### config.mk
export PLATFORM = asap7
export DESIGN_NAME = hls_macc_obf_vec_flat
export DESIGN_NICKNAME = d
export VERILOG_FILES = /design/src/rtl/hls_macc_obf_pkg.sv /design/src/rtl/hls_macc_obf_vec_if.sv /design/src/rtl/hls_macc_obf_lane.sv /design/src/rtl/hls_macc_obf_vec.sv /design/src/flat_wrapper.sv
export SDC_FILE = /design/constraint.sdc
export NUM_CORES = 2
export LEC_CHECK = 0
export BUFFER_PORTS_ARGS = -buffer_cell BUFx3_ASAP7_75t_R
export CORE_ASPECT_RATIO = 1.5
export CORE_MARGIN = 0.5
export CORE_UTILIZATION = 50
export CORNER = TC
export DETAILED_ROUTE_END_ITERATION = 8
export PLACE_DENSITY = 0.66
export SLEW_MARGIN = 40
export SYNTH_ARGS = -nofsm -noshare
export SYNTH_HDL_FRONTEND = slang
export SYNTH_HIERARCHICAL = 1
export SYNTH_MINIMUM_KEEP_SIZE = 0
export SYNTH_SLANG_ARGS = --single-unit
### constraint.sdc
# times in ps, capacitances in fF
create_clock -name i_ap_clk -period 2600 [get_ports i_ap_clk]
set_input_delay 130 -clock i_ap_clk [delete_from_list [all_inputs] [get_ports i_ap_clk]]
set_output_delay 130 -clock i_ap_clk [all_outputs]
set_load 2 [all_outputs]
### src/rtl/hls_macc_obf_pkg.sv
// Shared constants for the key-locked vector MAC: one-hot state encoding, key-bit map, locked constants.
// STORED is what silicon holds; only STORED ^ GOLDEN_KEY recovers INTENDED.
package hls_macc_obf_pkg;

   typedef enum logic [3:0] {
      S_IDLE = 4'b0001,
      S_ACC  = 4'b0010,
      S_FIN  = 4'b0100,
      S_DONE = 4'b1000
   } state_e;

   localparam int ST_IDLE = 0;
   localparam int ST_ACC  = 1;
   localparam int ST_FIN  = 2;
   localparam int ST_DONE = 3;

   // Key-bit positions of the locked constants
   localparam int KB_ST    = 0;
   localparam int KB_DONE  = 4;
   localparam int KB_READY = 5;
   localparam int KB_VLD   = 6;
   localparam int KB_IDLE  = 7;
   localparam int KB_SEL   = 8;
   localparam int KB_CLR   = 9;
   localparam int KB_OFF   = 10;

   localparam int LOCK_W = 64;

   // State compares and drive values all 1, both polarities 0, OFFSET = 16
   localparam logic [LOCK_W-1:0] INTENDED   = 64'h0000_0000_0000_40FF;
   localparam logic [LOCK_W-1:0] GOLDEN_KEY = 64'hA5C3_9E17_5B2D_E4F1;
   localparam logic [LOCK_W-1:0] STORED     = INTENDED ^ GOLDEN_KEY;

endpackage

### src/rtl/hls_macc_obf_vec_if.sv
// ap_ctrl_hs control, operand bus and result for the key-locked vector MAC.
// master drives start/operands/key, slave returns handshake pulses and result.
interface hls_macc_obf_vec_if #(
   parameter int DATA_W  = 32,
   parameter int N_LANES = 4,
   parameter int ACC_W   = 68,
   parameter int KEY_W   = 64
);
   logic                      ap_start;
   logic                      ap_done;
   logic                      ap_idle;
   logic                      ap_ready;
   logic                      acc_clear;
   logic [N_LANES*DATA_W-1:0] a_flat;
   logic [N_LANES*DATA_W-1:0] b_flat;
   logic [DATA_W-1:0]         bias;
   logic [DATA_W-1:0]         cmp_a;
   logic [DATA_W-1:0]         cmp_b;
   logic [ACC_W-1:0]          result;
   logic                      result_ap_vld;
   logic [KEY_W-1:0]          locking_key;

   modport master (
      output ap_start, acc_clear, a_flat, b_flat, bias, cmp_a, cmp_b, locking_key,
      input  ap_done, ap_idle, ap_ready, result, result_ap_vld
   );

   modport slave (
      input  ap_start, acc_clear, a_flat, b_flat, bias, cmp_a, cmp_b, locking_key,
      output ap_done, ap_idle, ap_ready, result, result_ap_vld
   );
endinterface

### src/rtl/hls_macc_obf_lane.sv
// Time-shared MAC slice: registered signed multiply whose product is added to the running sum.
// Product lands one cycle after its operands; i_en low flushes the product register to zero.
module hls_macc_obf_lane #(
   parameter int DATA_W = 32,
   parameter int ACC_W  = 68
) (
   input  logic                     i_clk,
   input  logic                     i_rst_n,
   input  logic                     i_en,
   input  logic signed [DATA_W-1:0] i_a,
   input  logic signed [DATA_W-1:0] i_b,
   input  logic signed [ACC_W-1:0]  i_acc,
   output logic signed [ACC_W-1:0]  o_sum
);
   logic signed [2*DATA_W-1:0] r_prod;

   always_ff @(posedge i_clk) begin
      if (!i_rst_n) begin
         r_prod <= '0;
      end else if (i_en) begin
         r_prod <= (2*DATA_W)'(i_a) * (2*DATA_W)'(i_b);
      end else begin
         r_prod <= '0;
      end
   end

   assign o_sum = i_acc + ACC_W'(r_prod);

endmodule

### src/rtl/hls_macc_obf_vec.sv
// Key-locked vector dot product + bias/select, ap_ctrl_hs; start->done N_LANES+2 cycles, 1 IDLE cycle between runs.
// No backpressure: ap_start is only sampled in IDLE and the result is held until the next FIN.
module hls_macc_obf_vec
   import hls_macc_obf_pkg::*;
#(
   parameter int DATA_W  = 32,
   parameter int N_LANES = 4,
   parameter int ACC_W   = 68,
   parameter int KEY_W   = 64
) (
   input  logic               i_ap_clk,
   input  logic               i_ap_rst_n,
   hls_macc_obf_vec_if.slave  s_bus
);
   localparam int IDX_W = (N_LANES > 1) ? $clog2(N_LANES) : 1;
   localparam logic [IDX_W-1:0] LAST_IDX = IDX_W'(N_LANES - 1);
   localparam logic [KEY_W-1:0] STORED_K = KEY_W'(STORED);

   state_e                    r_state;
   logic [IDX_W-1:0]          r_idx;
   logic signed [ACC_W-1:0]   r_acc;
   logic signed [ACC_W-1:0]   r_result;
   logic [N_LANES*DATA_W-1:0] r_a;
   logic [N_LANES*DATA_W-1:0] r_b;
   logic signed [DATA_W-1:0]  r_bias;
   logic signed [DATA_W-1:0]  r_cmp_a;
   logic signed [DATA_W-1:0]  r_cmp_b;
   logic                      r_done;
   logic                      r_ready;
   logic                      r_vld;

   logic [KEY_W-1:0]          w_k;
   logic                      w_in_idle;
   logic                      w_in_acc;
   logic                      w_in_fin;
   logic                      w_in_done;
   logic                      w_clr;
   logic                      w_sel;
   logic signed [DATA_W-1:0]  w_off;
   logic signed [DATA_W-1:0]  w_op_a;
   logic signed [DATA_W-1:0]  w_op_b;
   logic signed [ACC_W-1:0]   w_sum;
   logic signed [ACC_W-1:0]   w_fin;

   // A wrong key silently corrupts every decoded constant below
   assign w_k = STORED_K ^ s_bus.locking_key;

   if (KEY_W > KB_OFF + DATA_W) begin : g_spare_key
      wire w_unused_key_hi = ^w_k[KEY_W-1:KB_OFF+DATA_W];
   end

   assign w_in_idle = (r_state[ST_IDLE] == w_k[KB_ST+ST_IDLE]);
   assign w_in_acc  = (r_state[ST_ACC]  == w_k[KB_ST+ST_ACC]);
   assign w_in_fin  = (r_state[ST_FIN]  == w_k[KB_ST+ST_FIN]);
   assign w_in_done = (r_state[ST_DONE] == w_k[KB_ST+ST_DONE]);

   assign w_clr  = s_bus.acc_clear ^ w_k[KB_CLR];
   assign w_sel  = (r_cmp_a < r_cmp_b) ^ w_k[KB_SEL];
   assign w_off  = w_k[KB_OFF +: DATA_W];
   assign w_op_a = r_a[r_idx*DATA_W +: DATA_W];
   assign w_op_b = r_b[r_idx*DATA_W +: DATA_W];

   hls_macc_obf_lane #(
      .DATA_W (DATA_W),
      .ACC_W  (ACC_W)
   ) u_lane (
      .i_clk   (i_ap_clk),
      .i_rst_n (i_ap_rst_n),
      .i_en    (w_in_acc),
      .i_a     (w_op_a),
      .i_b     (w_op_b),
      .i_acc   (r_acc),
      .o_sum   (w_sum)
   );

   // In FIN w_sum already folds in the last lane's product
   assign w_fin = w_sel ? (w_sum + ACC_W'(r_bias) + ACC_W'(w_off))
                        : (w_sum - ACC_W'(r_bias));

   always_ff @(posedge i_ap_clk) begin
      if (!i_ap_rst_n) begin
         r_state  <= S_IDLE;
         r_idx    <= '0;
         r_acc    <= '0;
         r_result <= '0;
         r_a      <= '0;
         r_b      <= '0;
         r_bias   <= '0;
         r_cmp_a  <= '0;
         r_cmp_b  <= '0;
         r_done   <= 1'b0;
         r_ready  <= 1'b0;
         r_vld    <= 1'b0;
      end else begin
         r_done  <= 1'b0;
         r_ready <= 1'b0;
         r_vld   <= 1'b0;
         if (w_in_idle) begin
            if (s_bus.ap_start) begin
               r_a     <= s_bus.a_flat;
               r_b     <= s_bus.b_flat;
               r_bias  <= s_bus.bias;
               r_cmp_a <= s_bus.cmp_a;
               r_cmp_b <= s_bus.cmp_b;
               r_idx   <= '0;
               if (w_clr) begin
                  r_acc <= '0;
               end
               r_state <= S_ACC;
            end
         end else if (w_in_acc) begin
            r_acc <= w_sum;
            r_idx <= r_idx + 1'b1;
            if (r_idx == LAST_IDX) begin
               r_state <= S_FIN;
            end
         end else if (w_in_fin) begin
            r_acc    <= w_sum;
            r_result <= w_fin;
            r_done   <= w_k[KB_DONE];
            r_ready  <= w_k[KB_READY];
            r_vld    <= w_k[KB_VLD];
            r_state  <= S_DONE;
         end else begin
            // DONE, or an undecodable state under a wrong key
            r_state <= S_IDLE;
         end
      end
   end

   assign s_bus.ap_done       = r_done;
   assign s_bus.ap_ready      = r_ready;
   assign s_bus.result_ap_vld = r_vld;
   assign s_bus.result        = r_result;
   assign s_bus.ap_idle       = w_in_idle & ~s_bus.ap_start & w_k[KB_IDLE];

endmodule
### src/flat_wrapper.sv
// flat-port wrapper written by rule: the top's interface ports become plain ports
module hls_macc_obf_vec_flat import hls_macc_obf_pkg::*;
#(
   parameter int DATA_W  = 32,
   parameter int N_LANES = 4,
   parameter int ACC_W   = 68,
   parameter int KEY_W   = 64
)
  (i_ap_clk, i_ap_rst_n, s_bus_ap_start, s_bus_acc_clear, s_bus_a_flat, s_bus_b_flat, s_bus_bias, s_bus_cmp_a, s_bus_cmp_b, s_bus_locking_key, s_bus_ap_done, s_bus_ap_idle, s_bus_ap_ready, s_bus_result, s_bus_result_ap_vld);
  hls_macc_obf_vec_if #(.DATA_W(DATA_W), .N_LANES(N_LANES), .ACC_W(ACC_W), .KEY_W(KEY_W)) s_bus_i ();
  input  logic i_ap_clk;
  input  logic i_ap_rst_n;
  input wire logic [$bits(s_bus_i.ap_start)-1:0] s_bus_ap_start;
  input wire logic [$bits(s_bus_i.acc_clear)-1:0] s_bus_acc_clear;
  input wire logic [$bits(s_bus_i.a_flat)-1:0] s_bus_a_flat;
  input wire logic [$bits(s_bus_i.b_flat)-1:0] s_bus_b_flat;
  input wire logic [$bits(s_bus_i.bias)-1:0] s_bus_bias;
  input wire logic [$bits(s_bus_i.cmp_a)-1:0] s_bus_cmp_a;
  input wire logic [$bits(s_bus_i.cmp_b)-1:0] s_bus_cmp_b;
  input wire logic [$bits(s_bus_i.locking_key)-1:0] s_bus_locking_key;
  output wire logic [$bits(s_bus_i.ap_done)-1:0] s_bus_ap_done;
  output wire logic [$bits(s_bus_i.ap_idle)-1:0] s_bus_ap_idle;
  output wire logic [$bits(s_bus_i.ap_ready)-1:0] s_bus_ap_ready;
  output wire logic [$bits(s_bus_i.result)-1:0] s_bus_result;
  output wire logic [$bits(s_bus_i.result_ap_vld)-1:0] s_bus_result_ap_vld;
  assign s_bus_i.ap_start = s_bus_ap_start;
  assign s_bus_i.acc_clear = s_bus_acc_clear;
  assign s_bus_i.a_flat = s_bus_a_flat;
  assign s_bus_i.b_flat = s_bus_b_flat;
  assign s_bus_i.bias = s_bus_bias;
  assign s_bus_i.cmp_a = s_bus_cmp_a;
  assign s_bus_i.cmp_b = s_bus_cmp_b;
  assign s_bus_i.locking_key = s_bus_locking_key;
  assign s_bus_ap_done = s_bus_i.ap_done;
  assign s_bus_ap_idle = s_bus_i.ap_idle;
  assign s_bus_ap_ready = s_bus_i.ap_ready;
  assign s_bus_result = s_bus_i.result;
  assign s_bus_result_ap_vld = s_bus_i.result_ap_vld;
  hls_macc_obf_vec #(.DATA_W(DATA_W), .N_LANES(N_LANES), .ACC_W(ACC_W), .KEY_W(KEY_W)) u_core (.i_ap_clk(i_ap_clk), .i_ap_rst_n(i_ap_rst_n), .s_bus(s_bus_i));
endmodule
Word-level counts from Yosys, hierarchy flattened:

Cells that the tools add are included.

* bits in registers: 560
* latch bits: 0
* RAM bits: 0
* bits in read-only memories: 0
* memories kept: 0

* add/sub/neg operators: 5
* multipliers: 1
* divide/modulo/power cells: 0
* magnitude comparators: 1
* eq/ne operators: 7
* shift operators: 2
* multiplexer cells: 14
* bitwise gates (word level): 10
* reductions and logical operators: 9

Operators by type and width (count)
* $mux 68: 6
* $shiftx 128x8->32: 2
* $add 68x32->68: 2
* $add 68x64->68: 1
* $sub 68x32->68: 1
* $mul 32x32->64: 1
* $lt 32x32->1: 1
* $not 20->20: 1
* $mux 3: 4
* $reduce_and 2->1: 4
* $mux 2: 3
* $reduce_and 3->1: 2
* $not 1->1: 5
* $ne 2x2->1 const B: 2
* $reduce_or 4->1: 1
* $eq 1x1->1: 3
* $ne 3x1->1 const B: 1
* $reduce_bool 3->1: 1
* $add 2x1->2 const B: 1
* $and 1x1->1: 2
* $eq 2x2->1 const B: 1
* $reduce_bool 2->1: 1
* $xor 1x1->1: 2
* $mux 1: 1

Depth between registers and ports, before layout:

* depth in word-level cells: 5
* depth in mapped cells: 39

By module:

The synthesis kept the hierarchy.

By module, submodules not included
* hls_macc_obf_lane: instances 1, cells each 6066, area an instance 619.519 sq um, seq. area each 18.662 sq um
* hls_macc_obf_vec: instances 1, cells each 4163, area an instance 505.022 sq um, seq. area each 144.634 sq um

Worst setup path after synthesis:

No wires, ideal clock.

* kind: register to register
* from: register u_core.r_idx[0]
* to: register u_core.u_lane.r_prod[59]
* setup time: 17.1 ps
* data arrival time: 1225.7 ps
* setup slack: 1357.2 ps
* stages on the path, launching flop included: 34
* path buffers: 9
* path through: DFFHQNx1 -> BUFx2 -> BUFx2 -> BUFx2 -> NOR2x1 -> AO21x1 -> AO21x1 -> BUFx2 -> BUFx2 -> BUFx2 -> BUFx2 -> BUFx2 -> NAND2x1 -> FAx1 -> BUFx2 -> AO21x1 -> OAI21x1 -> INVx1 -> FAx1 -> INVx1 -> FAx1 -> INVx1 -> FAx1 -> INVx1 -> FAx1 -> XOR2x2 -> AND2x2 -> AND2x2 -> NAND2x1 -> OR4x1 -> OA211x2 -> OA21x2 -> XNOR2x2 -> AND2x2

* word-level cells in the longest chain between the ends: 2
* elaborated cells on any way between the ends: 3
* classes of those cells: mul (1); shift (2)

Ends and longest elaborated chain
* start, declared: RTL line hls_macc_obf_vec.sv:20 `logic [IDX_W-1:0] r_idx;`
* start signal, assigned: RTL line hls_macc_obf_vec.sv:113 `r_idx <= r_idx + 1'b1;`
* $shiftx 128x8->32: RTL line hls_macc_obf_vec.sv:60 `assign w_op_a = r_a[r_idx*DATA_W +: DATA_W];`
* named net u_core.w_op_a[31]: RTL line hls_macc_obf_vec.sv:40 `logic signed [DATA_W-1:0] w_op_a;`
* $mul 32x32->64: RTL line hls_macc_obf_lane.sv:21 `r_prod <= (2*DATA_W)'(i_a) * (2*DATA_W)'(i_b);`
* end signal, assigned: RTL line hls_macc_obf_lane.sv:21
* end, declared: RTL line hls_macc_obf_lane.sv:15 `logic signed [2*DATA_W-1:0] r_prod;`

The timed path passes the listed nets, and every way through them passes these cells.
A chain may end at the register's enable or synchronous reset.

Final worst setup path:

* from: register u_core.r_idx[0]
* to: register u_core.u_lane.r_prod[63]

* word-level cells in the longest chain between the ends: 2
* elaborated cells on any way between the ends: 3
* classes of those cells: mul (1); shift (2)

Ends and longest elaborated chain
* $shiftx 128x8->32: RTL line hls_macc_obf_vec.sv:61 `assign w_op_b = r_b[r_idx*DATA_W +: DATA_W];`
* named net u_core.w_op_b[8]: RTL line hls_macc_obf_vec.sv:41 `logic signed [DATA_W-1:0] w_op_b;`
* $mul 32x32->64: RTL line hls_macc_obf_lane.sv:21

The timed path passes the listed nets, and every way through them passes these cells.

==> impl_metrics.ini <==
[worst_setup_path]
cp_slowest_stage_delay_ps = 156
crit_start = u_core/r_idx[0]
cp_max_fo = 68
required_ps = 2683
cpMostUsedCell = XNOR2x2
cp-endpoint = u_core/u_lane/r_prod[63]
crit_buf_inv = 4
r2r_start = u_core/r_idx[0]
slowest_stage = FAx1
critPathCaptureType = flop
cp-start-kind = flop
critical_path_class = flop to flop
critPathArrivalTime_ps = 1523
rr_endpoint = u_core/u_lane/r_prod[63]
r2r_setup_slack_ps = 1159
path_delay_family = XOR/XNOR gates
r2r_cells = 29
crit_cells = 29

[synth]
async_flop_share_pct = 0
yosysUniqueCellTypes = 48
synthCells = 10200
synth_top_area_cell = FAx1
syn_nets = 11800
netlist_top_cells_count = 2,498 x INVx1, 1,344 x AND2x2, 1,103 x FAx1
ys_top_cells_by_area = FAx1 20%, DFFHQNx1 15%, AND2x2 10%
synth_area_per_cell_sq_um = 0.110
netlist_area_sq_um = 1120
ys_seq_area_share_pct = 14.5
synth.most_common_cell = INVx1
yosysTopAreaCellShare_pct = 20.0
synth_ff_type = DFFHQNx1
ys_warn_count = 34
synth_seq_cells = 560

[detailed_routing]
drt-m2-wl_mm = 8.23
routedWlPerCell_microns = 2.49
wirelength_mm = 27.1
top_layer = M7
routed-wl-m3_mm = 15.3
drt_pre_antenna_iters = 5
drt-initial-drc-count = 2167
drc_errors = 0
drtAntennaViolNets = 0
wl_m4_mm = 2.17
via_per_inst = 7.41
num_vias = 80700

[power]
power.density_nw_per_um2 = 3190
pwr-share-seq_pct = 9.6
cell_internal_pwr_w = 0.00190
irDropWorstVdd_v = 0.00222
p_comb_share_pct = 83.9
swShare_pct = 49.5
pwr-share-clk_pct = 6.5
power.switching_w = 0.00187
leakagePower_nw = 1150

[clock_tree]
cts_tree = built
cts.clk_slew.worst_paths_ps = 17
cts_buffer_depth = 3
cts.sinks = 560
ctsHoldBuffers = 0
ctsResizeCount = 0
cts-root-buf = BUFx16f
post_cts.repair.setup_buffers = 0
cts_buffers = 31
clock_latency_ps = 110
htree_levels = 1

[timing]
hold_viol = 0
finalCriticalPeriod_ps = 1441
tightest_slew_ps = 216
hold_ws_ps = 46.6
setup_viol = 0
max_freq_mhz = 694
finClkSkew_ps = 26.0
rsz0062_at_grt = no
relSlewSlack_pct = 32.6
slew_viol_final = 0
tns_ps = 0
fin_crit_sh_pct = 55.4

[floorplan]
io_pins = 492
fp-row-count = 214
fp.dieW_microns = 39.7
die_y_microns = 59.1
die_area_sq_um = 2350
start_util_pct = 50.3
design.core.area_sq_um = 2230

[place]
io_buffers = 468
dp_hpwl_mm = 21.7
gp_congestion = 0.617
dpl_cell_area_sq_um = 1160

[global_route]
grt_max_degree = 215
grt_first_pass_wirelength_mm = 41.5
grt_overflow = 0
gr-usage-all-layers_pct = 13.8
grt_pass1_vias = 79000

[finish]
syn_to_final_growth_pct = 5.09
fin_util_pct = 52.9
drive_gt1_share_pct = 38.9
fillers = 12200
num_antenna_cells = 0
nets = 11800
stdcell_area_sq_um = 1180

[job]
maxCapViolations = 0

[hold_path]
hp-class = primary input to flop

[status]
status = finished, final reports clean
[worst min-delay path by stage]
stage | from | to | depth (start not counted)
floorplan | u_core/s_bus.result[10] | u_core/s_bus.result[10] | 1
global placement | u_core/s_bus.result[9] | u_core/s_bus.result[9] | 1
detailed placement | u_core/s_bus.result[24] | u_core/s_bus.result[24] | 1
CTS | s_bus_b_flat[41] | u_core/r_b[41] | 2
global route | s_bus_locking_key[6] | u_core/s_bus.result_ap_vld | 2
finish | s_bus_locking_key[4] | u_core/s_bus.ap_done | 2
[cell families (layout without fill, tap and decap cells)]
kind of cell,count (synthesis),after routing,synth area share (%)
buffers and inverters,3034,3152,13.2
and+or+nand+nor,2741,2741,21.6
xor gates and xnor gates,694,694,9.91
DFF,560,560,14.5
AOI/OAI and AO/OA,1906,1906,18.4
adders and majority gates,1294,1294,22.2
[placed cells by master, fill, tap and decap left out, types with 8 or more instances in the layout]
| cell type | count |
|---|---|
| AND3x1 | 245 |
| OR3x1 | 82 |
| FAx1 | 1103 |
| BUFx3 | 542 |
| OR4x1 | 34 |
| AOI221x1 | 16 |
| OA22x2 | 11 |
| AO22x1 | 35 |
| OA211x2 | 634 |
| OA21x2 | 281 |
| BUFx6f | 12 |
| AO21x1 | 647 |
| NOR2x1 | 253 |
| NAND3x1 | 14 |
| BUFx24 | 48 |
| AO221x1 | 41 |
| AND4x1 | 54 |
| XOR2x2 | 293 |
| AOI21x1 | 60 |
| INVx1 | 2495 |
| OAI21x1 | 65 |
| AND5x1 | 9 |
| MAJx2 | 191 |
| BUFx10 | 10 |
| AOI211x1 | 22 |
| AO32x1 | 46 |
| NOR3x1 | 9 |
| AOI22x1 | 8 |
| OR2x2 | 180 |
| AND2x2 | 1344 |
| NAND2x1 | 502 |
| OR5x1 | 10 |
| XNOR2x2 | 395 |
| DFFHQNx1 | 557 |
| BUFx16f | 17 |
[layer usage]
layer | up-vias | global-route usage, %
M7 | - | 0.00468
M6 | 2 | 0.00266
M5 | 2 | 4.28
M4 | 685 | 1.75
M3 | 4638 | 32.9
M2 | 46000 | 27.4
M1 | 29300 | -
[state kept, by name, indices dropped and copies added, names as in the netlist]
signal and flops:
u_core/r_idx 2, u_core/s_bus.result 68, u_core/r_state 3, u_core/r_b 128, u_core/s_bus.result_ap_vld 1, u_core/s_bus.ap_done 1, u_core/r_a 128, u_core/r_cmp_b 32
u_core/r_cmp_a 32, u_core/r_acc 68, u_core/s_bus.ap_ready 1, u_core/u_lane/r_prod 64, u_core/r_bias 32
[power groups by stage]
stage	combinational (W)	sequential, W	clock [W]
3_3_place_gp	0.00311	0.000370	0
4_1_cts	0.00314	0.000361	0.000250
2_1_floorplan	0.00280	0.000366	0
3_5_place_dp	0.00314	0.000370	0
5_1_grt	0.00331	0.000361	0.000256
6_report	0.00316	0.000360	0.000247
[area by class of cell]
class,count,area [sq um],area share [%]
Multi-Input combinational cell,6635,812,68.7
Sequential cell,560,163,13.8
Inverter,2498,109,9.25
Timing Repair Buffer,596,62.6,5.29
Clock buffer,48,17.1,1.45
Tap cell,536,15.6,1.32
Clock inverter,10,1.47,0.125
[stage by stage]
stage | power, W | cells | setup WS [ps]
after global routing | 0.00392 | 10900 | 1124
after detailed placement | 0.00351 | 10800 | 1194
final | 0.00377 | 10900 | 1159
after global placement | 0.00348 | 10800 | 1178
after CTS | 0.00375 | 10900 | 1194
after floorplan | 0.00317 | 10200 | 1357
(Power assumes the default switching activity.)
